### src/rtl/seg_pkg.sv
// Shared constants for the 7-segment scan driver: segment bit order,
// the dark pattern and the hex nibble glyph table.
package seg_pkg;

  localparam int unsigned SEG_W  = 8;
  localparam int unsigned SEG_DP = 7;
  localparam int unsigned SEG_G  = 6;
  localparam int unsigned SEG_A  = 0;

  localparam logic [SEG_W-1:0] SEG_OFF  = 8'hFF;
  localparam logic [6:0]       SEG7_OFF = 7'h7F;

  // Active-low gfedcba glyphs for 0-9, A, b, C, d, E, F.
  function automatic logic [6:0] hex7(input logic [3:0] nib);
    logic [6:0] g;
    case (nib)
      4'h0:    g = 7'h40;
      4'h1:    g = 7'h79;
      4'h2:    g = 7'h24;
      4'h3:    g = 7'h30;
      4'h4:    g = 7'h19;
      4'h5:    g = 7'h12;
      4'h6:    g = 7'h02;
      4'h7:    g = 7'h78;
      4'h8:    g = 7'h00;
      4'h9:    g = 7'h10;
      4'hA:    g = 7'h08;
      4'hB:    g = 7'h03;
      4'hC:    g = 7'h46;
      4'hD:    g = 7'h21;
      4'hE:    g = 7'h06;
      default: g = 7'h0E;
    endcase
    return g;
  endfunction

endpackage

### src/rtl/seg_hex_decode.sv
// Combinational hex nibble to active-low 7-segment glyph.
module seg_hex_decode
  import seg_pkg::*;
(
  input  logic [3:0] nibble,
  output logic [6:0] seg7_c
);

  always_comb seg7_c = hex7(nibble);

endmodule

### src/rtl/seg_scan_driver.sv
// Time-multiplexed common-anode 7-segment driver with frame-synchronous
// shadow loading, per-digit blank/dp/blink and optional leading-zero blanking.
module seg_scan_driver
  import seg_pkg::*;
#(
  parameter int unsigned DIGITS       = 4,
  parameter int unsigned SCAN_DIV     = 50000,
  parameter int unsigned BLINK_FRAMES = 64,
  parameter bit          LZ_SUPPRESS  = 1'b0
) (
  input  logic                clk,
  input  logic                rst,
  input  logic                load,
  input  logic [4*DIGITS-1:0] disp_num,
  input  logic [DIGITS-1:0]   dp_en,
  input  logic [DIGITS-1:0]   blank,
  input  logic [DIGITS-1:0]   blink_en,
  output logic [DIGITS-1:0]   AN,
  output logic [SEG_W-1:0]    SEGMENT
);

  localparam int unsigned DIV_W = (SCAN_DIV > 1) ? $clog2(SCAN_DIV) : 1;
  localparam int unsigned IDX_W = (DIGITS > 1) ? $clog2(DIGITS) : 1;
  localparam int unsigned FRM_W = (BLINK_FRAMES > 1) ? $clog2(BLINK_FRAMES) : 1;
  localparam int unsigned NUM_W = 4 * DIGITS;

  logic [DIV_W-1:0]  div_cnt;
  logic [IDX_W-1:0]  idx;
  logic [FRM_W-1:0]  frame_cnt;
  logic              blink_off;
  logic              load_pend;

  logic [NUM_W-1:0]  sh_num, act_num;
  logic [DIGITS-1:0] sh_dp, sh_blank, sh_blink;
  logic [DIGITS-1:0] act_dp, act_blank, act_blink;

  logic              tick_c, frame_end_c, blink_wrap_c;
  logic [DIGITS-1:0] lz_dark_c;
  logic [3:0]        nibble_c;
  logic [6:0]        seg7_c;
  logic              dim_c, dark_c;
  logic [DIGITS-1:0] an_nxt_c;
  logic [SEG_W-1:0]  seg_nxt_c;

  assign tick_c       = (div_cnt == DIV_W'(SCAN_DIV - 1));
  assign frame_end_c  = tick_c && (idx == IDX_W'(DIGITS - 1));
  assign blink_wrap_c = frame_end_c && (frame_cnt == FRM_W'(BLINK_FRAMES - 1));

  // Slot divider, digit index and frame/blink counters.
  always_ff @(posedge clk) begin
    if (rst) begin
      div_cnt   <= '0;
      idx       <= '0;
      frame_cnt <= '0;
      blink_off <= 1'b0;
    end else begin
      div_cnt <= tick_c ? '0 : div_cnt + DIV_W'(1);
      if (tick_c) begin
        idx <= frame_end_c ? '0 : idx + IDX_W'(1);
      end
      if (frame_end_c) begin
        frame_cnt <= blink_wrap_c ? '0 : frame_cnt + FRM_W'(1);
        if (blink_wrap_c) begin
          blink_off <= ~blink_off;
        end
      end
    end
  end

  // Shadow captures every load; active only changes on a frame boundary,
  // and a load landing on that boundary bypasses the shadow.
  always_ff @(posedge clk) begin
    if (rst) begin
      load_pend <= 1'b0;
      sh_num    <= '0;
      sh_dp     <= '0;
      sh_blank  <= '0;
      sh_blink  <= '0;
      act_num   <= '0;
      act_dp    <= '0;
      act_blank <= '0;
      act_blink <= '0;
    end else begin
      if (load) begin
        sh_num   <= disp_num;
        sh_dp    <= dp_en;
        sh_blank <= blank;
        sh_blink <= blink_en;
      end
      if (frame_end_c) begin
        load_pend <= 1'b0;
        if (load) begin
          act_num   <= disp_num;
          act_dp    <= dp_en;
          act_blank <= blank;
          act_blink <= blink_en;
        end else if (load_pend) begin
          act_num   <= sh_num;
          act_dp    <= sh_dp;
          act_blank <= sh_blank;
          act_blink <= sh_blink;
        end
      end else if (load) begin
        load_pend <= 1'b1;
      end
    end
  end

  // Digit i>0 is a leading zero when it and every digit above it is zero.
  always_comb begin : lz_mask
    logic zero_above;
    lz_dark_c  = '0;
    zero_above = 1'b1;
    for (int i = int'(DIGITS) - 1; i > 0; i--) begin
      zero_above   = zero_above && (act_num[4*i +: 4] == 4'h0);
      lz_dark_c[i] = LZ_SUPPRESS && zero_above;
    end
  end

  always_comb nibble_c = act_num[{idx, 2'b00} +: 4];

  seg_hex_decode u_hex (
    .nibble (nibble_c),
    .seg7_c (seg7_c)
  );

  // Leading-zero blanking darkens the glyph but leaves the dp alone.
  always_comb begin
    an_nxt_c      = '1;
    an_nxt_c[idx] = 1'b0;
    dim_c         = act_blank[idx] | (act_blink[idx] & blink_off);
    dark_c        = dim_c | lz_dark_c[idx];
    seg_nxt_c                = SEG_OFF;
    seg_nxt_c[SEG_G:SEG_A]   = dark_c ? SEG7_OFF : seg7_c;
    seg_nxt_c[SEG_DP]        = dim_c | ~act_dp[idx];
  end

  always_ff @(posedge clk) begin
    if (rst) begin
      AN      <= '1;
      SEGMENT <= SEG_OFF;
    end else begin
      AN      <= an_nxt_c;
      SEGMENT <= seg_nxt_c;
    end
  end

endmodule

### config.mk
export PLATFORM = asap7
export DESIGN_NAME = seg_scan_driver
export DESIGN_NICKNAME = d
export VERILOG_FILES = /design/src/rtl/seg_pkg.sv /design/src/rtl/seg_hex_decode.sv /design/src/rtl/seg_scan_driver.sv
export SDC_FILE = /design/constraint.sdc
export NUM_CORES = 1
export LEC_CHECK = 0
export BUFFER_PORTS_ARGS = -buffer_cell BUFx3_ASAP7_75t_R
export CELL_PAD_IN_SITES_DETAIL_PLACEMENT = 1
export CELL_PAD_IN_SITES_GLOBAL_PLACEMENT = 1
export CORE_AREA = 1.2 1.2 13.4 13.6
export CORNER = BC
export CTS_CLUSTER_DIAMETER = 10
export DETAILED_ROUTE_END_ITERATION = 10
export DIE_AREA = 0 0 14.6 14.8
export GPL_ROUTABILITY_DRIVEN = 0
export PLACE_DENSITY_LB_ADDON = 0.1
export SYNTH_ARGS = -nofsm -noshare
export SYNTH_HDL_FRONTEND = slang
export SYNTH_HIERARCHICAL = 1
export SYNTH_MINIMUM_KEEP_SIZE = 0
export SYNTH_SLANG_ARGS = --single-unit
export TNS_END_PERCENT = 30
### constraint.sdc
# times in ps, capacitances in fF
create_clock -name clk -period 244 [get_ports clk]
set_input_delay 36.6 -clock clk [delete_from_list [all_inputs] [get_ports clk]]
set_output_delay 36.6 -clock clk [all_outputs]
set_load 2 [all_outputs]
# Yosys cells after proc, flatten, opt, wreduce, memory -nomap -nowiden
# Memories as Yosys holds them, arrays and structs flattened. A register that Yosys moved wholly into a read port is not among the register bits.
# Cells that the tools add are included.
totals:
  ff_bits: 87
  rom_bits: 112
  inputBits: 31
  output_inout_bits: 12
  elab_cells: 61
  memories: 1
memory_table:
  columns: ["memory", "words", "width", "rd", "rd_ports_with_merged_regs", "write_ports", "line", "rtl"]
  rows:
  - ["(name not given)", 16, 7, 1, 1, 0, "seg_pkg.sv:16", "case (nib)"]
op_classes:
  add_sub_neg: 3
  order_cmp: 2
  n_eq_ne: 3
  n_shift: 1
  n_mux: 20
  bitwise: 7
  n_reduce_logical: 9
ops:
  columns: ["op", "count"]
  rows:
  - ["two-way mux 16 bit", 2]
  - ["two-way mux 4 bit", 6]
  - ["adder 16 x 1 -> 16 bit, second input constant", 1]
  - ["equality test 16 bit, second input constant", 1]
  - ["indexed part select 16 x 5 -> 4 bit", 1]
  - ["binary-select mux 1 bit (select 2 bit)", 4]
  - ["adder 6 x 1 -> 6 bit, second input constant", 1]
  - ["equality test 6 bit, second input constant", 1]
  - ["two-way mux 6 bit", 1]
  - ["OR reduction 2 bit", 3]
  - ["two-way mux 1 bit", 5]
  - ["NOT 4 bit", 1]
  - ["AND reduction 2 bit", 2]
  - ["logical AND 1 bit", 3]
  - ["less-than comparator 2 x 3 -> 1 bit, second input constant", 1]
  - ["bitwise OR 1 bit", 3]
  - ["adder 2 x 1 -> 2 bit, second input constant", 1]
  - ["demux 1 bit (select 2 bit)", 1]
  - ["equality test 2 bit, second input constant", 1]
  - ["greater-or-equal comparator 2 x 1 -> 1 bit, second input constant", 1]
  - ["two-way mux 2 bit", 1]
  - ["NOT 1 bit", 2]
  - ["nonzero test 2 bit", 1]
  - ["AND 1 bit", 1]

# Longest topological paths before layout
# Gate-level depths: netlist of the first run.
logic_depth:
  word_depth: 6
  depth_mapped: 11
  mapped_depth_nobuf: 8

# Modules after synthesis
# The synthesis of the first run kept the hierarchy.
modules_own_cells:
  columns: ["mod", "n_inst", "cells_per_inst", "area_per_inst_um2", "seq_area_each_um2"]
  rows:
  - ["seg_scan_driver", 1, 443, 58.305, 27.410]
  - ["seg_hex_decode", 1, 37, 3.747, 0.000]

# Worst setup path before layout of the first run
# No wires, ideal clock.
synth_path:
  path_type: "flip-flop to flip-flop"
  start: "reg idx[0]"
  end: "reg SEGMENT[6]"
  setup_time_ps: 15.0
  arrival_ps: 224.6
  required_ps: 229.0
  slack_ps: 4.4
  path_stages_with_launch: 12
  path_buffers: 3
  synth_period_minus_slack_ps: 239.6
  cell_sequence: "DFFHQNx1 BUFx2 BUFx2 NAND2x1 OA211x2 AO21x1 BUFx6f INVx5 AND3x1 AO21x1 AO21x2 OR2x2"
synth_between:
  word_cells_on_any_way: 11
  classes_between: "shift: 1; mux: 6; bitwise: 3; reduce/logical: 1"
synth_rtl:
  columns: ["item", "line", "rtl"]
  rows:
  - ["from (decl)", "seg_scan_driver.sv:28", "logic [IDX_W-1:0] idx;"]
  - ["from (signal assigned)", "seg_scan_driver.sv:59", "idx <= frame_end_c ? '0 : idx + IDX_W'(1);"]
  - ["indexed part select 16 x 5 -> 4 bit", "seg_scan_driver.sv:120", "always_comb nibble_c = act_num[{idx, 2'b00} +: 4];"]
  - ["net nibble_c[0]", "seg_scan_driver.sv:39", "logic [3:0] nibble_c;"]
  - ["to (decl)", "seg_scan_driver.sv:19", "output logic [SEG_W-1:0] SEGMENT"]
# The timed path passes the listed nets, and every way through them passes these cells. The select of a mux whose other input is x is not followed.
# A chain may end at the register's enable or synchronous reset.

# Final worst setup path of the first run
layout_path:
  start: "reg idx[0]"
  end: "reg SEGMENT[3]"
# The elaborated chain is that of the path after synthesis.

==> impl_metrics.json, run 1 <==
{
  "outcome": "finished clean",
  "cts_tree": "built",
  "grt_max_degree": 72,
  "cts_setup_buffers": 0,
  "worst_clock_skew_ps": 3.52,
  "final_max_slew_viol_count": 0,
  "numCtsBuffers": 9,
  "synth_nets": 511,
  "wl_m2_um": 487,
  "ys.flop_type": "DFFHQNx1",
  "initialDrtViolationCount": 112,
  "dr_total_vias": 3779,
  "synthArstFlopShare_pct": 0,
  "crit_top_cell": "OR2x2",
  "syn2layout_area_growth_pct": 7.59,
  "p_int_uw": 863,
  "core_um2": 148,
  "clkPwrFrac_pct": 38.9,
  "port-buffer-count": 42,
  "initial_core_util_pct": 42.0,
  "ys_top_cells_by_area": "DFFHQNx1 (44%), OA211x2 (7.5%), AND3x1 (7.0%)",
  "synth_area_um2": 62.1,
  "hold_path.class": "primary input to flop",
  "path_buf_inv": 2,
  "num_antenna_cells": 0,
  "grt_pass1_wl_um": 1770,
  "wl_m4_um": 53,
  "cap_violations": 0,
  "crit_path_max_fanout": 18,
  "grt_setup_unrepaired": "no",
  "worstSkewPairLatency_ps": 49,
  "startpoint": "idx[0]",
  "cp-start-kind": "flop",
  "crit_slowest_cell": "DFFHQNx1",
  "hold_start": "disp_num[4]",
  "total_power_uw": 1100,
  "clock.fmax_mhz": 4390,
  "cts-root-buf": "BUFx4",
  "die_area_um2": 216,
  "max_stage_delay_ps": 48,
  "die_h_um": 14.8,
  "wl_per_cell_um": 1.83,
  "cts_resized": 0,
  "vdd_ir_drop_max_v": 0.00413,
  "yosysTopAreaCell": "DFFHQNx1",
  "drc": 0,
  "yosys_warnings": 33,
  "layout_min_cycle_time_ps": 228,
  "cts_hold_buf": 0,
  "dp_hpwl_um": 752,
  "critical_path_class": "flop to flop",
  "critPathTopFamily": "simple AND/OR/NAND/NOR gates",
  "crit_path_end_kind": "flop",
  "yosysTopAreaCellShare_pct": 44.2,
  "ys_seq_area_share_pct": 44.2,
  "pwr-share-seq_pct": 54.4,
  "max-slew-margin-rel_pct": 51.8,
  "ys_types": 39,
  "layout-drive-gt1-share_pct": 35.4,
  "htreeDepth": 3,
  "grt_usage_pct": 6.37,
  "path_clk_slew_ps": 21,
  "drt_pass1_iterations": 4,
  "viasPerCell": 6.49,
  "pwr-share-comb_pct": 6.7,
  "worstMarginPinSlew_ps": 154,
  "hold_viol": 0,
  "synthCells": 480,
  "required_ps": 286,
  "p_sw_share_pct": 21.6,
  "r2r_start": "idx[0]",
  "m3_wirelength_um": 488,
  "grt_remaining_overflow": 0,
  "io_pins": 43,
  "p_sw_uw": 238,
  "avgSynthCellArea_um2": 0.129,
  "final-setup-viol-count": 0,
  "cts_sinks": 94,
  "wirelength_um": 1060,
  "min_period_over_period_pct": 93.4,
  "ant_nets": 0,
  "path_cells": "BUFx6f > NAND2x1 > OA211x2 > AO21x1 > INVx8 > AND4x1 > OR2x2 > OR3x2 > OR2x2",
  "nets": 518,
  "critPathArrivalTime_ps": 270,
  "fin_setup_tns_ps": 0,
  "powerDensity_nw_per_um2": 16500,
  "synth.ff_latch_count": 94,
  "power.leakage_uw": 0.0455,
  "core.rowCount": 45,
  "clockBufferDepth": 2,
  "grt_pass1_vias": 3711,
  "die_x_um": 14.6,
  "filler_cell_count": 943
}
[metrics by stage]
stage / instance area (um2) / setup slack, ps / hold WS, ps / instances / util, %
4_1_cts: 66.8 / 16.3 / 3.44 / 582 / 45.2
3_5_place_dp: 64.5 / 13.7 / 38.6 / 566 / 43.7
5_1_grt: 66.8 / 7.96 / 1.13 / 582 / 45.2
2_1_floorplan: 62.1 / 4.38 / 36.5 / 480 / -
3_3_place_gp: 64.5 / 17.0 / 38.0 / 566 / 43.7
6_report: 66.8 / 16.1 / 5.32 / 582 / 45.2
[synthesized netlist by cell type (all sizes together), types with 2 or more instances]
cell and instances:
OA211 40, NOR2 10, AND3 51, AND2 7, XNOR2 3, XOR2 4, DFFHQN 94, OR5 3
OR2 15, INV 58, OR4 12, OAI21 10, AND4 2, AO21 45, OR3 16, BUF 59
NAND2 44
[flip-flops by register name (all words and copies together), names as in the netlist, 4 cells and up]
| register | flops |
|---|---|
| sh_dp | 4 |
| act_blank | 4 |
| sh_num | 16 |
| div_cnt | 16 |
| act_blink | 4 |
| act_num | 16 |
| SEGMENT | 8 |
| sh_blank | 4 |
| sh_blink | 4 |
| act_dp | 4 |
| AN | 4 |
| frame_cnt | 6 |
[cell usage in the layout, fill, tap and decap left out, types with 2 or more instances in the layout]
cell / Yosys / routed
AO21x1: 24 / 24
OAI21x1: 10 / 10
OR2x2: 14 / 14
OR5x1: 3 / 3
OA211x2: 40 / 40
AND2x2: 6 / 6
XOR2x2: 4 / 4
OR3x2: 2 / 2
BUFx12: 0 / 2
BUFx6f: 6 / 4
OR4x1: 11 / 11
AO21x2: 21 / 21
BUFx4: 0 / 9
DFFHQNx1: 94 / 94
NAND2x1: 44 / 44
AND3x1: 50 / 50
BUFx3: 6 / 51
XNOR2x2: 3 / 3
INVx2: 2 / 2
INVx1: 54 / 54
OR3x1: 13 / 13
BUFx4f: 0 / 3
NOR2x1: 9 / 9
[path summary, 6_finish.rpt]
path / to / depth (start not counted) / slack [ps]
max reg2reg: SEGMENT[3] / 9 / 16
max: SEGMENT[3] / 9 / 16
min: sh_num[4] / 2 / 5
min reg2reg: frame_cnt[4] / 1 / 39
[cells by family (layout without fill, tap and decap cells)]
kind of cell	after synthesis	count (layout)	synth area share (%)
xor gates and xnor gates	7	7	1.81
buffers and inverters	117	129	12.8
DFF	94	94	44.2
and+or+nand+nor	161	161	23.7
AOI/OAI and AO/OA	100	100	17.3
adders and majority gates	1	1	0.211
[per-layer routing]
layer / global-route usage, % / part of all wire (%) / vias up
M3: 11.7 / 46 / 98
M6: 0 / 0 / 0
M1: - / - / 1590
M4: 2.00 / 5.0 / 31
M2: 14.9 / 46 / 2060
M7: 0 / 0 / -
M5: 2.53 / 3.3 / 0
[final cells by class]
class,instances,area (um2),area share (%)
flip-flops and latches,94,27.4,41.1
clock buffers,16,2.25,3.36
well taps,90,2.62,3.93
multi-input cells,269,26.7,40.0
inverters,58,2.73,4.08
repair buffers,55,5.04,7.56
[power groups by stage]
stage / clock [uW] / sequential [uW] / combinational, uW
after floorplan: 0 / 621 / 63.1
after global placement: 0 / 621 / 72.8
after detailed placement: 0 / 622 / 73.4
after CTS: 436 / 599 / 73.6
after global routing: 454 / 599 / 77.0
final: 429 / 599 / 73.3
Power figures use the tool's default switching activity.
==> run 2: changes to the inputs <==
--- a/config.mk
+++ b/config.mk
@@ -8,16 +8,15 @@
 export BUFFER_PORTS_ARGS = -buffer_cell BUFx3_ASAP7_75t_R
 export CELL_PAD_IN_SITES_DETAIL_PLACEMENT = 1
 export CELL_PAD_IN_SITES_GLOBAL_PLACEMENT = 1
-export CORE_AREA = 1.2 1.2 13.4 13.6
+export CORE_AREA = 1 1 13 13.2
 export CORNER = BC
+export CTS_BUF_LIST = BUFx8_ASAP7_75t_R
 export CTS_CLUSTER_DIAMETER = 10
 export DETAILED_ROUTE_END_ITERATION = 10
-export DIE_AREA = 0 0 14.6 14.8
+export DIE_AREA = 0 0 14 14.2
 export GPL_ROUTABILITY_DRIVEN = 0
 export PLACE_DENSITY_LB_ADDON = 0.1
 export SYNTH_ARGS = -nofsm -noshare
 export SYNTH_HDL_FRONTEND = slang
-export SYNTH_HIERARCHICAL = 1
-export SYNTH_MINIMUM_KEEP_SIZE = 0
 export SYNTH_SLANG_ARGS = --single-unit
 export TNS_END_PERCENT = 30
==> impl_metrics.json, run 2 <==
{
  "ys_types": 30,
  "cts_setup_buffers": 0,
  "vdd_ir_drop_max_v": 0.00410,
  "grt_pass1_wl_um": 1760,
  "die_area_um2": 199,
  "cts-root-buf": "BUFx8",
  "wirelength_um": 1050,
  "synthCells": 458,
  "layout_min_cycle_time_ps": 223,
  "final_common_cell": "DFFHQNx1",
  "powerDensity_nw_per_um2": 15700,
  "drc": 0,
  "yosysTopAreaCellShare_pct": 43.7,
  "post-place-ws_ps": 19.9,
  "top_regs": "act_num x16, div_cnt x16, sh_num x16",
  "r2r_start": "div_cnt[2]",
  "finalNonFillerCells": 589,
  "final-setup-viol-count": 0,
  "ys.flop_type": "DFFHQNx1",
  "layout_common_cells": "DFFHQNx1 (94), NAND2x1 (84), BUFx3 (54)",
  "grt_remaining_overflow": 0,
  "outcome": "finished clean",
  "crit_slowest_cell": "DFFHQNx1",
  "clock.fmax_mhz": 4480,
  "yosysTopAreaCell": "DFFHQNx1",
  "min_period_over_period_pct": 91.4,
  "synthArstFlopShare_pct": 0,
  "clockBufferDepth": 2,
  "place_inst": 574,
  "reg2reg_slack_ps": 21,
  "cts_sinks": 94,
  "hold_slack_ps": 15.3,
  "worst_clock_skew_ps": 2.63,
  "dr_total_vias": 3929,
  "crit_top_cell": "OR4x1",
  "critical_path_class": "flop to flop",
  "regToRegEndpoint": "act_dp[0]",
  "hold_path.class": "primary input to flop",
  "crit_path_max_fanout": 36,
  "numCtsBuffers": 9,
  "cts_resized": 0,
  "path_cells": "OR4x1 > OR3x1 > OR4x1 > BUFx6f > NAND2x1 > OA211x2",
  "layout-drive-gt1-share_pct": 41.7,
  "hold_start": "load",
  "cp-start-kind": "flop",
  "ys_seq_area_share_pct": 43.7,
  "num_antenna_cells": 0,
  "viasPerCell": 6.67,
  "avgSynthCellArea_um2": 0.137,
  "hold_viol": 0,
  "cts_tree": "built",
  "final_max_slew_viol_count": 0,
  "cts_hold_buf": 0,
  "cap_violations": 0,
  "die_x_um": 14,
  "wl_per_cell_um": 1.77,
  "yosys_warnings": 1,
  "core_um2": 142,
  "hold_end": "load_pend",
  "power.leakage_uw": 0.0455,
  "initialDrtViolationCount": 77,
  "synth_nets": 489,
  "grt_pass1_vias": 4006,
  "port-buffer-count": 42,
  "r2r_cells": 6,
  "grt_setup_unrepaired": "no",
  "ys_top_cells_by_area": "DFFHQNx1 (44%), NAND2x1 (12%), OA211x2 (7.1%)",
  "worstMarginPinSlew_ps": 92.9,
  "grt_max_degree": 57,
  "synth_common_cells": "DFFHQNx1 (94), NAND2x1 (84), AND2x2 (47)",
  "required_ps": 278,
  "path_clk_slew_ps": 13,
  "synth.ff_latch_count": 94,
  "crit_path_end_kind": "flop",
  "dp_hpwl_um": 750,
  "ant_nets": 0,
  "synth_area_um2": 62.7,
  "htreeDepth": 3,
  "max-slew-margin-rel_pct": 71.0,
  "fin_ws_ps": 20.9,
  "drt_pass1_iterations": 4,
  "io_pins": 43,
  "post-synth-top-count-cell": "DFFHQNx1",
  "worstSkewPairLatency_ps": 41,
  "fin_setup_tns_ps": 0,
  "syn2layout_area_growth_pct": 11.5,
  "nets": 528,
  "die_h_um": 14.2,
  "whs_path_depth": 2,
  "grt_usage_pct": 6.81,
  "critPathArrivalTime_ps": 257,
  "core.rowCount": 44,
  "initial_core_util_pct": 44.3,
  "max_stage_delay_ps": 46
}
## run 2: power by group
part	switching [uW]	internal, uW
registers	7.41	596
clock network	203	194
logic	40.5	55.2
total	251	845
## run 2: how the worst max path moves through the flow
stage	start	to	slack, ps	cells after the start
floorplan	div_cnt[0]	div_cnt[15]	17	5
global placement	div_cnt[2]	frame_cnt[2]	24	6
detailed placement	div_cnt[2]	frame_cnt[2]	20	6
CTS	div_cnt[2]	blink_off	23	6
global route	div_cnt[2]	frame_cnt[2]	16	6
finish	div_cnt[2]	act_dp[0]	21	6
## run 2: kinds of logic (layout without fill, tap and decap cells)
logic type	count (synthesis)	after routing	share of synthesized area, %
fa+ha+maj	1	1	0.209
xor+xnor	5	5	1.28
flops	94	94	43.7
compound gates	102	102	20.3
simple gates	199	199	28.3
buf+inv	57	100	6.16
## run 2: critical path: cells and delay by family (launching register included)
kind / cells / cell delay (ps)
buf+inv: 1 / 23
compound gates: 1 / 21
flops: 1 / 46
simple gates: 4 / 112
## run 2: metrics by stage
stage / cell area [um2] / utilization [%] / total power (uW)
CTS: 69.9 / 49.3 / 1100
global placement: 67.9 / 47.9 / 717
floorplan: 62.7 / - / 691
detailed placement: 67.9 / 47.9 / 718
finish: 69.9 / 49.3 / 1100
global route: 69.9 / 49.3 / 1120
## run 2: area by class of cell
class / count / area [um2]
flip-flops and latches: 94 / 27.4
well taps: 88 / 2.57
clock inverters: 5 / 0.335
multi-input cells: 307 / 31.5
repair buffers: 57 / 5.16
inverters: 28 / 1.25
fillers: 911 / 71.8
clock buffers: 10 / 1.75
## run 2: metal layers
| metal | global-route usage, % | wire (um) | vias to the layer above |
|---|---|---|---|
| M6 | 0 | 0 | 0 |
| M7 | 0 | 0 | - |
| M5 | 2.91 | 37 | 0 |
| M1 | - | - | 1645 |
| M3 | 14.2 | 521 | 107 |
| M4 | 1.80 | 51 | 38 |
| M2 | 14.3 | 435 | 2139 |
==> run 3: changes to the inputs <==
--- a/config.mk
+++ b/config.mk
@@ -16,6 +16,7 @@
 export DIE_AREA = 0 0 14 14.2
 export GPL_ROUTABILITY_DRIVEN = 0
 export PLACE_DENSITY_LB_ADDON = 0.1
+export REMOVE_ABC_BUFFERS = 1
 export SYNTH_ARGS = -nofsm -noshare
 export SYNTH_HDL_FRONTEND = slang
 export SYNTH_SLANG_ARGS = --single-unit
==> impl_metrics.json, run 3 (same netlist as run 2, synthesis figures left out) <==
{
  "max_stage_delay_ps": 51,
  "hold_viol": 0,
  "final_max_slew_viol_count": 0,
  "design_area_um2": 69.9,
  "final-setup-viol-count": 0,
  "cts-root-buf": "BUFx8",
  "max-slew-margin-rel_pct": 42.1,
  "vdd_ir_drop_max_v": 0.00421,
  "num_antenna_cells": 0,
  "crit_top_cell": "OR4x1",
  "worstMarginPinSlew_ps": 185,
  "clockBufferDepth": 2,
  "place_inst": 570,
  "initialDrtViolationCount": 85,
  "worst_clock_skew_ps": 2.87,
  "top_regs": "act_num x16, div_cnt x16, sh_num x16",
  "path_buf_inv": 1,
  "startpoint": "div_cnt[0]",
  "cts_setup_buffers": 0,
  "cts_hold_buf": 0,
  "dpl_cell_area_um2": 67.5,
  "cp-start-kind": "flop",
  "fin_setup_tns_ps": 0,
  "layout_min_cycle_time_ps": 234,
  "htreeDepth": 3,
  "crit_path_max_fanout": 32,
  "grt_pass1_wl_um": 1730,
  "cap_violations": 0,
  "layout-drive-gt1-share_pct": 41.8,
  "whs_path_depth": 2,
  "cts_resized": 0,
  "cp_num_cells": 6,
  "min_period_over_period_pct": 96.0,
  "dp_hpwl_um": 734,
  "layout_common_cells": "DFFHQNx1 (94), NAND2x1 (84), BUFx3 (50)",
  "drc": 0,
  "cts_sinks": 94,
  "finalNonFillerCells": 586,
  "final_core_util_pct": 49.3,
  "grt_remaining_overflow": 0,
  "initial_core_util_pct": 44.3,
  "r2r_start": "div_cnt[0]",
  "clock.fmax_mhz": 4270,
  "critical_path_class": "flop to flop",
  "critPathTopFamily": "simple AND/OR/NAND/NOR gates",
  "r2r_cells": 6,
  "power.leakage_uw": 0.0454,
  "path_cells": "OR4x1 > OR3x1 > OR4x1 > BUFx6f > NAND2x1 > OA211x2",
  "io_pins": 43,
  "core.rowCount": 44,
  "worstSkewPairLatency_ps": 42,
  "grt_setup_unrepaired": "no",
  "grt_usage_pct": 6.75,
  "grt_max_degree": 57,
  "drt_pass1_iterations": 4,
  "wl_per_cell_um": 1.74,
  "critPathArrivalTime_ps": 268,
  "viasPerCell": 6.60,
  "path_clk_slew_ps": 15,
  "crit_path_end_kind": "flop",
  "dr_total_vias": 3868,
  "required_ps": 277,
  "core_um2": 142,
  "cts_tree": "built",
  "grt_pass1_vias": 3887,
  "port-buffer-count": 42,
  "hold_start": "rst",
  "hold_path.class": "primary input to flop",
  "syn2layout_area_growth_pct": 11.4,
  "ant_nets": 0,
  "powerDensity_nw_per_um2": 16100,
  "numCtsBuffers": 9,
  "final_common_cell": "DFFHQNx1",
  "die_h_um": 14.2,
  "outcome": "finished clean",
  "die_x_um": 14,
  "wirelength_um": 1020,
  "die_area_um2": 199,
  "nets": 524,
  "hold_slack_ps": 15.4,
  "crit_slowest_cell": "DFFHQNx1"
}
## run 3: cell count changes in the layout (fill, tap and decap cells not counted)
cell | previous run | this run
INVx4 | 1 | 0
INVx1 | 28 | 26
INVx5 | 1 | 0
BUFx3 | 54 | 50
BUFx8 | 10 | 12
INVx3 | 0 | 2
INVx2 | 3 | 4
## run 3: layer usage
layer  wire length (um)  GRT usage (%)  up-vias  part of all wire (%)
M3                  495           13.4      110                    48
M2                  441           14.8     2083                    43
M4                   46           1.98       37                   4.5
M5                   37           2.80        0                   3.6
M1                    -              -     1638                     -
M7                    0              0        -                     0
M6                    0              0        0                     0
## run 3: layout make-up
type                    instances  area (um2)
fillers                       910        71.9
clock inverters                 4       0.248
inverters                      28        1.27
clock buffers                  12        2.10
repair buffers                 53        4.81
multi-input cells             307        31.5
flip-flops and latches         94        27.4
well taps                      88        2.57
## run 3: power by group
group	internal (uW)	total [uW]	switching, uW
registers	595	604	8.67
logic	54.7	93.2	38.5
clock network	228	428	200
## run 3: path summary, 6_finish.rpt
kind,slack (ps),end
worst max-delay path,10,act_num[13]
worst min-delay path,15,AN[0]
worst max register to register,10,act_num[13]
worst min register to register,36,frame_cnt[5]
## run 3: through the flow
step / setup slack (ps) / total power [uW]
floorplan: -158 / 692
global placement: 15.6 / 715
detailed placement: 11.1 / 716
CTS: 14.8 / 1130
global route: 2.88 / 1150
finish: 9.84 / 1130
